**src/rtl/dps_sci_pkg.sv**
```systemverilog
`default_nettype none
// ============================================================================
//  Module   : dps_sci_pkg
//  Brief    : Shared constants and types for the SCI two-master arbiter.
//  Revision : 1.0 - initial release
// ============================================================================
package dps_sci_pkg;

   localparam logic [1:0] SCITX    = 2'd0;
   localparam logic [1:0] SCIRX    = 2'd1;
   localparam logic [1:0] SCICFG   = 2'd2;
   localparam logic [1:0] SCIUNMAP = 2'd3;

   localparam logic [0:0] ST_IDLE      = 1'b0;
   localparam logic [0:0] ST_READ_WAIT = 1'b1;

   localparam int P_TIMEOUT_DEF = 8;

   typedef struct packed {
      logic        rw;
      logic [1:0]  addr;
      logic [31:0] data;
   } sci_req_t;

   // Never narrower than one bit, even for a zero timeout.
   function automatic int cnt_width(input int t);
      return (t < 1) ? 1 : $clog2(t + 1);
   endfunction

endpackage
`default_nettype wire

```
**src/rtl/dps_sci_rr_arb2.sv**
```systemverilog
`default_nettype none
// ============================================================================
//  Module   : dps_sci_rr_arb2
//  Brief    : Two-way round-robin grant from eligibility and last-grant pointer.
//  Revision : 1.0 - initial release
// ============================================================================
module dps_sci_rr_arb2 (
   input  logic [1:0] elig_i,
   input  logic       ptr_i,
   output logic [1:0] gnt_o
);

   // On a tie the master that did not win last time is granted.
   assign gnt_o[0] = elig_i[0] & (~elig_i[1] | ptr_i);
   assign gnt_o[1] = elig_i[1] & (~elig_i[0] | ~ptr_i);

endmodule
`default_nettype wire

```
**src/rtl/dps_sci_arbiter.sv**
```systemverilog
`default_nettype none
// ============================================================================
//  Module   : dps_sci_arbiter
//  Brief    : Arbitrates two masters onto one SCI slave port with read timeout.
//  Revision : 1.0 - initial release
// ============================================================================
module dps_sci_arbiter
   import dps_sci_pkg::*;
#(
   parameter int P_TIMEOUT = P_TIMEOUT_DEF
) (
   input  logic        iIF_CLOCK,
   input  logic        inRESET,
   input  logic        iM0_REQ_VALID,
   output logic        oM0_REQ_BUSY,
   input  logic        iM0_REQ_RW,
   input  logic [1:0]  iM0_REQ_ADDR,
   input  logic [31:0] iM0_REQ_DATA,
   output logic        oM0_REQ_VALID,
   output logic [31:0] oM0_REQ_DATA,
   input  logic        iM1_REQ_VALID,
   output logic        oM1_REQ_BUSY,
   input  logic        iM1_REQ_RW,
   input  logic [1:0]  iM1_REQ_ADDR,
   input  logic [31:0] iM1_REQ_DATA,
   output logic        oM1_REQ_VALID,
   output logic [31:0] oM1_REQ_DATA,
   output logic        oS_REQ_VALID,
   output logic        oS_REQ_RW,
   output logic [1:0]  oS_REQ_ADDR,
   output logic [31:0] oS_REQ_DATA,
   input  logic        iS_REQ_BUSY,
   input  logic        iS_REQ_VALID,
   input  logic [31:0] iS_REQ_DATA,
   output logic        oTIMEOUT
);

   localparam int            CW    = cnt_width(P_TIMEOUT);
   localparam logic [CW-1:0] C_TMO = CW'(P_TIMEOUT);

   logic [0:0]    state_q, state_d;
   logic          ptr_q, ptr_d;
   logic          owner_q, owner_d;
   logic [CW-1:0] cnt_q, cnt_d;
   logic          synth_vld_q, synth_vld_d;
   logic          synth_own_q, synth_own_d;

   sci_req_t   m0_req, m1_req, g_req;
   logic [1:0] elig, gnt;
   logic       idle, g_vld, g_sel, read_local;
   logic       wait_resp, wait_tmo;
   logic       resp_vld, resp_own;
   logic [31:0] resp_data;

   assign m0_req = '{rw: iM0_REQ_RW, addr: iM0_REQ_ADDR, data: iM0_REQ_DATA};
   assign m1_req = '{rw: iM1_REQ_RW, addr: iM1_REQ_ADDR, data: iM1_REQ_DATA};

   assign idle = (state_q == ST_IDLE);

   // A TX write is held back while the slave FIFO is full.
   assign elig[0] = idle & iM0_REQ_VALID &
                    ~(iM0_REQ_RW & (iM0_REQ_ADDR == SCITX) & iS_REQ_BUSY);
   assign elig[1] = idle & iM1_REQ_VALID &
                    ~(iM1_REQ_RW & (iM1_REQ_ADDR == SCITX) & iS_REQ_BUSY);

   dps_sci_rr_arb2 u_rr (
      .elig_i (elig),
      .ptr_i  (ptr_q),
      .gnt_o  (gnt)
   );

   assign g_vld = |gnt;
   assign g_sel = gnt[1];
   assign g_req = g_sel ? m1_req : m0_req;

   // Reads of TX and the unmapped slot are answered locally with zero.
   assign read_local = ~g_req.rw & ((g_req.addr == SCITX) | (g_req.addr == SCIUNMAP));

   assign oS_REQ_VALID = inRESET & g_vld & ~read_local;
   assign oS_REQ_RW    = g_vld ? g_req.rw   : 1'b0;
   assign oS_REQ_ADDR  = g_vld ? g_req.addr : 2'd0;
   assign oS_REQ_DATA  = g_vld ? g_req.data : 32'd0;

   assign oM0_REQ_BUSY = ~(inRESET & gnt[0]);
   assign oM1_REQ_BUSY = ~(inRESET & gnt[1]);

   assign wait_resp = ~idle & iS_REQ_VALID;
   assign wait_tmo  = ~idle & ~iS_REQ_VALID & (cnt_q == C_TMO);

   assign resp_vld  = wait_resp | wait_tmo | (idle & synth_vld_q);
   assign resp_own  = idle ? synth_own_q : owner_q;
   assign resp_data = wait_resp ? iS_REQ_DATA : 32'd0;

   assign oM0_REQ_VALID = inRESET & resp_vld & ~resp_own;
   assign oM1_REQ_VALID = inRESET & resp_vld &  resp_own;
   assign oM0_REQ_DATA  = oM0_REQ_VALID ? resp_data : 32'd0;
   assign oM1_REQ_DATA  = oM1_REQ_VALID ? resp_data : 32'd0;
   assign oTIMEOUT      = inRESET & wait_tmo;

   always_comb begin
      state_d     = state_q;
      ptr_d       = ptr_q;
      owner_d     = owner_q;
      cnt_d       = cnt_q;
      synth_vld_d = 1'b0;
      synth_own_d = synth_own_q;
      if (idle) begin
         if (g_vld) begin
            ptr_d = g_sel;
            if (!g_req.rw) begin
               if (read_local) begin
                  synth_vld_d = 1'b1;
                  synth_own_d = g_sel;
               end else begin
                  state_d = ST_READ_WAIT;
                  owner_d = g_sel;
                  cnt_d   = '0;
               end
            end
         end
      end else begin
         if (wait_resp || wait_tmo) begin
            state_d = ST_IDLE;
         end else if (cnt_q != C_TMO) begin
            cnt_d = cnt_q + 1'b1;
         end
      end
   end

   always_ff @(posedge iIF_CLOCK or negedge inRESET) begin
      if (!inRESET) begin
         state_q     <= ST_IDLE;
         ptr_q       <= 1'b1;
         owner_q     <= 1'b0;
         cnt_q       <= '0;
         synth_vld_q <= 1'b0;
         synth_own_q <= 1'b0;
      end else begin
         state_q     <= state_d;
         ptr_q       <= ptr_d;
         owner_q     <= owner_d;
         cnt_q       <= cnt_d;
         synth_vld_q <= synth_vld_d;
         synth_own_q <= synth_own_d;
      end
   end

endmodule
`default_nettype wire

```
**config.mk**
```make
export PLATFORM = asap7
export DESIGN_NAME = dps_sci_arbiter
export DESIGN_NICKNAME = d
export VERILOG_FILES = /design/src/rtl/dps_sci_pkg.sv /design/src/rtl/dps_sci_rr_arb2.sv /design/src/rtl/dps_sci_arbiter.sv
export SDC_FILE = /design/constraint.sdc
export NUM_CORES = 1
export LEC_CHECK = 0
export BUFFER_PORTS_ARGS = -buffer_cell BUFx2_ASAP7_75t_R
export CAP_MARGIN = 5
export CORE_UTILIZATION = 38
export CORNER = BC
export DETAILED_ROUTE_END_ITERATION = 8
export MAX_ROUTING_LAYER = M5
export PLACE_DENSITY = 0.89
export SYNTH_ARGS = -nofsm -noshare
export SYNTH_HDL_FRONTEND = slang
export SYNTH_SLANG_ARGS = --single-unit
```
**constraint.sdc**
```tcl
# times in ps, capacitances in fF
create_clock -name iIF_CLOCK -period 680 [get_ports iIF_CLOCK]
set_clock_uncertainty 20 [all_clocks]
set_input_delay 68 -clock iIF_CLOCK [delete_from_list [all_inputs] [get_ports iIF_CLOCK]]
set_output_delay 68 -clock iIF_CLOCK [all_outputs]
set_load 1 [all_outputs]
```
# [Word level (Yosys, flattened, before mapping)]
# Index checks and enable logic that the tools add are counted.
[op_classes] bitwise_logic=40 n_addsub=1 reduce_logical=10 n_eq_ne=7 mux=23
[op_table] operator="two-way mux 32 bit" count=4
[op_table] operator="two-way mux 35 bit" count=1
[op_table] operator="two-way mux 4 bit" count=6
[op_table] operator="AND 1 bit" count=23
[op_table] operator="inverter 1 bit" count=12
[op_table] operator="two-way mux 1 bit" count=11
[op_table] operator="AND reduction 4 bit" count=2
[op_table] operator="zero test 2 bit" count=3
[op_table] operator="inequality test 2 bit, second input constant" count=3
[op_table] operator="OR 1 bit" count=5
[op_table] operator="AND reduction 5 bit" count=1
[op_table] operator="adder 4 x 1 -> 4 bit, second input constant" count=1
[op_table] operator="equality test 4 bit, second input constant" count=1
[op_table] operator="inequality test 4 bit, second input constant" count=1
[op_table] operator="equality test 2 bit, second input constant" count=1
[op_table] operator="two-way mux 2 bit" count=1
[op_table] operator="inequality test 2 x 1 -> 1 bit, second input constant" count=1
[op_table] operator="AND reduction 2 bit" count=1
[op_table] operator="nonzero test 2 bit" count=1
[op_table] operator="OR reduction 2 bit" count=1
[op_table] operator="logical OR 1 bit" count=1
[totals] wordCells=87 register_bits=9

# [Logic depth before layout (Yosys ltp)]
[logic_depth] ltp_word=16 mapped_depth=8

# [Hierarchy]
# A second synthesis with hierarchy kept.
[hier_totals] hier_cells=195 area_unflattened_um2=21.389
[modules_own_cells] module="dps_sci_arbiter" cells_each=192 area_each_um2=21.112 n_inst=1 seq_area_each_um2=3.412
[modules_own_cells] module="dps_sci_rr_arb2" cells_each=3 area_each_um2=0.277 n_inst=1 seq_area_each_um2=0.000

# [Worst setup path after synthesis]
# Ideal clock, no wire load.
[synth_timing] path_type="input-to-output" start="input iM1_REQ_ADDR[1]" end="output oS_REQ_ADDR[0]" arrival_time_ps=201.1 path_slack_ps=390.9 cell_stages=8 path_cell_list="OR2x2 -> OA211x2 -> BUFx6f -> OA21x2 -> BUFx2 -> AND2x2 -> AO21x1 -> AND2x2"
[synth_via] elab_chain_len=10 word_cells_on_any_way=12 cone_classes="mux (2); bitwise (8); reduce/logical (2)"
[synth_lines] element="from (decl)" line="dps_sci_arbiter.sv:24" source="input logic [1:0] iM1_REQ_ADDR,"
[synth_lines] element="zero test 2 bit (*)" line="dps_sci_arbiter.sv:64" source="~(iM1_REQ_RW & (iM1_REQ_ADDR == SCITX) & iS_REQ_BUSY);"
[synth_lines] element="AND 1 bit (*) (2 in series)" line="dps_sci_arbiter.sv:64"
[synth_lines] element="inverter 1 bit (*)" line="dps_sci_arbiter.sv:64"
[synth_lines] element="AND 1 bit (*)" line="dps_sci_arbiter.sv:63" source="assign elig[1] = idle & iM1_REQ_VALID &"
[synth_lines] element="inverter 1 bit" line="dps_sci_rr_arb2.sv:14" source="assign gnt_o[0] = elig_i[0] & (~elig_i[1] | ptr_i);"
[synth_lines] element="OR 1 bit" line="dps_sci_rr_arb2.sv:14"
[synth_lines] element="AND 1 bit" line="dps_sci_rr_arb2.sv:14"
[synth_lines] element="OR reduction 2 bit" line="dps_sci_arbiter.sv:72" source="assign g_vld = |gnt;"
[synth_lines] element="two-way mux 2 bit (*)" line="dps_sci_arbiter.sv:81" source="assign oS_REQ_ADDR = g_vld ? g_req.addr : 2'd0;"
[synth_lines] element="to (decl)" line="dps_sci_arbiter.sv:30" source="output logic [1:0] oS_REQ_ADDR,"
# Mark *: on every way between the ends. The rest lies on a longest branch, timed or not.

# [Worst setup path after layout]
[layout_timing] start="register state_q" end="output oS_REQ_DATA[10]"
[layout_via] elab_chain_len=8 word_cells_on_any_way=14 cone_classes="mux (2); bitwise (11); reduce/logical (1)"
[layout_lines] element="from (decl)" line="dps_sci_arbiter.sv:41" source="logic [0:0] state_q, state_d;"
[layout_lines] element="from (signal assigned)" line="dps_sci_arbiter.sv:139" source="state_q <= state_d;"
[layout_lines] element="inverter 1 bit (no source line) (*)"
[layout_lines] element="AND 1 bit (on tied branches) (2 in series)" line="dps_sci_arbiter.sv:61, dps_sci_arbiter.sv:63"
[layout_lines] element="inverter 1 bit (on tied branches)" line="dps_sci_rr_arb2.sv:15, dps_sci_rr_arb2.sv:14"
[layout_lines] element="OR 1 bit (on tied branches)" line="dps_sci_rr_arb2.sv:15, dps_sci_rr_arb2.sv:14"
[layout_lines] element="AND 1 bit (on tied branches)" line="dps_sci_rr_arb2.sv:15, dps_sci_rr_arb2.sv:14"
[layout_lines] element="two-way mux 35 bit / OR reduction 2 bit (equally long branches)" line="dps_sci_arbiter.sv:74, dps_sci_arbiter.sv:72"
[layout_lines] element="two-way mux 32 bit (*)" line="dps_sci_arbiter.sv:82" source="assign oS_REQ_DATA = g_vld ? g_req.data : 32'd0;"
[layout_lines] element="to (decl)" line="dps_sci_arbiter.sv:31" source="output logic [31:0] oS_REQ_DATA,"
# Marked as above.

==> qor.txt <==
========================================================================================
Final critical-path share of the clock period                                      55.8%
Leakage power                                                                  0.0217 uW
Grt ovf                                                                                0
Number of nets in the layout                                                         512
Post-detailed-route via-to-cell ratio                                               6.37
Count of final hold-check violations                                                   0
Data required time of the worst path                                              592 ps
Pin count of the biggest net entering global routing                                  65
Remaining max-slew budget at the tightest pin                                      37.3%
Number of buffers inserted for hold repair after clock tree synthesis                  0
Combinational share of power                                                       74.3%
Wire length of the first global-routing pass                                     1.29 mm
Number of search-and-repair iterations in the first detailed-routing pass              4
Total negative setup slack                                                          0 ps
Net switching share of the total power                                             44.4%
Largest cells by area after synthesis                                       AND3x1_ASAP7_75t_R 26%, AO22x1_ASAP7_75t_R 19%, DFFASRHQNx1_ASAP7_75t_R 16%, BUFx2_ASAP7_75t_R 6.3%, AND2x2_ASAP7_75t_R 4.0%
Post-synth top flop                                                         DFFASRHQNx1_ASAP7_75t_R
Vias in the first global route                                                      2783
Starting density of the core                                                       39.7%
Count of input and output buffers                                                    212
RSZ-0062 raised after global routing                                                  no
Worst min path class                                                        input port to async pin
Number of distinct standard cells referenced by the synthesized netlist               26
Top cell type's share of synthesized area                                          26.0%
Post-CTS sizing                                                                        0
DP HPWL                                                                           769 um
Total standard cell area after synthesis                                      21.9 sq um
Setup repair bufs after CTS                                                            0
Top Ports                                                                            213
Critical path arrival                                                             292 ps
Count of antenna diodes in the layout                                                  0
Internal power of the cells                                                       100 uW
Number of max-slew violations in the final report                                      0
Max-cap check violation count                                                          0
Number of instances in the placed design                                             453
Fraction of final layout cells sized beyond drive strength 1                       60.8%
Clock network fraction of design power                                              8.1%
Global placer's final weighted congestion                                          0.694
Wire length the detailed router placed on M2                                      274 um
Reg clk slew, reported paths                                                       13 ps
Top sig layer                                                                         M5
Remaining design rule violation count                                                  0
Total wirelength of the detailed-routed design                                    896 um
Area growth from synthesis to layout                                               72.4%
Antenna Violating Nets Remaining                                                       0
Power per cell area                                                         4790 mW/mm^2
Worst-path fanout max                                                                 35
Area inside the core boundary                                                 55.1 sq um
YS warnings                                                                            1
Clock latency of the later-clocked register in the worst-skew pair                 28 ps
Sequential fraction of the synthesis area                                          15.6%
Maximum vdd ir drop                                                            0.00113 V
Net switching power figure                                                       80.3 uW
Tightest Pin Transition                                                           201 ps
TritonCTS clock tree                                                                done
Level count of the clock H-tree                                                        1
Die Ht                                                                           9.59 um
Root Buffer                                                                 BUFx2_ASAP7_75t_R
Final standard cell count with taps included and fillers excluded                    457
Post-synth top cells                                                        65 x AND3x1_ASAP7_75t_R, 32 x AO22x1_ASAP7_75t_R, 19 x BUFx2_ASAP7_75t_R, 14 x INVx1_ASAP7_75t_R, 10 x AND2x2_ASAP7_75t_R
Synthesis-stage register bit count                                                     9
GR Util All Layers                                                                 14.4%
Standard-cell rows                                                                    27
Run status                                                                  finished clean
Die Span X                                                                       9.59 um
Clock period minus worst slack                                                    380 ps
CP Class                                                                    flop to output pin
Buffer depth of the longest clock path                                                 2
Cell count after synthesis                                                           201
Die Footprint                                                                 92.0 sq um
Highest achievable clock rate                                                   2630 MHz
Clock Sink Count                                                                       9
Overall via count from detail_route                                                 2911
Sequential Power Share                                                             17.5%
Routed length on M4                                                               200 um
Iter 0 DRT Violations                                                                 92
Worst setup SP type                                                                 flop
Total clock buffers created by CTS                                                     3
Post-synth top area cell                                                    AND3x1_ASAP7_75t_R
Fraction of registers with async set/reset                                          100%
Avg Cell Area, Syn                                                           0.109 sq um
Detailed-route wire length per cell                                              1.96 um
Element type at the critical path end                                         output pin
Total M3 wirelength after detailed routing                                        346 um
Count of final setup violators                                                         0
Most common cell in the synthesized netlist                                 AND3x1_ASAP7_75t_R
========================================================================================
-- cell type report --
cell class                 instances  area [sq um]
multi-input combinational        155          16.0
tie                                9         0.394
clock buffer                       4         0.292
tap                               54          1.57
inverter                          14         0.612
sequential                         9          3.41
fill                             323          17.4
timing repair buffer             212          15.5
-- worst paths after layout --
kind	startpoint	slack [ps]	end	cells after the start
min in group iIF_CLOCK	cnt_q[2]	23	cnt_q[2]	1
worst max register to register	state_q	356	cnt_q[3]	5
worst min register to register	cnt_q[2]	23	cnt_q[2]	1
worst max-delay path	state_q	300	oS_REQ_DATA[10]	4
worst min-delay path	inRESET	22	cnt_q[2]	1
max in group asynchronous	inRESET	590	ptr_q	1
-- cells in the final DEF, fill, tap and decap left out, types with 4 or more instances in the layout --
master                   instances
TIEHIx1_ASAP7_75t_R              9
AND3x1_ASAP7_75t_R              65
DFFASRHQNx1_ASAP7_75t_R          9
NAND2x1_ASAP7_75t_R              5
OR3x1_ASAP7_75t_R                5
INVx1_ASAP7_75t_R               14
AO21x1_ASAP7_75t_R               5
OA21x2_ASAP7_75t_R               4
OR2x2_ASAP7_75t_R                4
AND2x2_ASAP7_75t_R              10
AO22x1_ASAP7_75t_R              32
OAI21x1_ASAP7_75t_R              4
BUFx2_ASAP7_75t_R              216
-- cells by family after synthesis --
family / count (synthesis) / synth area share, %
and+or+nand+nor: 94 / 37.8
AOI/OAI and AO/OA: 57 / 32.4
buffers and inverters: 36 / 11.1
DFF: 9 / 15.6
xor gates and xnor gates: 4 / 2.93
other: 1 / 0.200
-- worst max-delay path, stage by stage (launching register included) --
cell and delay (ps):
DFFASRHQNx1_ASAP7_75t_R 63, OA211x2_ASAP7_75t_R 35, AOI211x1_ASAP7_75t_R 95, AO22x1_ASAP7_75t_R 50
BUFx2_ASAP7_75t_R 16
-- power groups by stage --
stage	Combinational (uW)	Sequential [uW]	Clock (uW)
after floorplan	96.9	29.5	0
after global routing	141	32.3	15.4
after detailed placement	134	32.0	0
after global placement	133	31.7	0
after CTS	135	31.7	14.9
final	134	31.7	14.7
-- registers in the layout, summed over array words and instances, names as in the netlist --
name         count
cnt_q            4
owner_q          1
ptr_q            1
state_q          1
synth_own_q      1
synth_vld_q      1
-- per-layer routing --
metal	up-vias	global-route usage, %
M7	-	-
M6	0	-
M5	0	4.00
M4	79	8.62
M3	301	20.6
M2	1392	21.4
M1	1139	-
-- stage by stage --
stage                     power [uW]  setup WS [ps]  hold slack, ps  area (sq um)  utilization (%)
final                            181            300            22.3          37.7             68.5
after global routing             189            286            23.3          37.7             68.5
after CTS                        181            303            22.8          37.7             68.5
after detailed placement         166            309            22.7          37.5             68.0
after global placement           164            311            21.3          37.5             68.0
after floorplan                  126            391            20.3          22.2                -
Note: power is estimated with default switching activity, not from simulation.
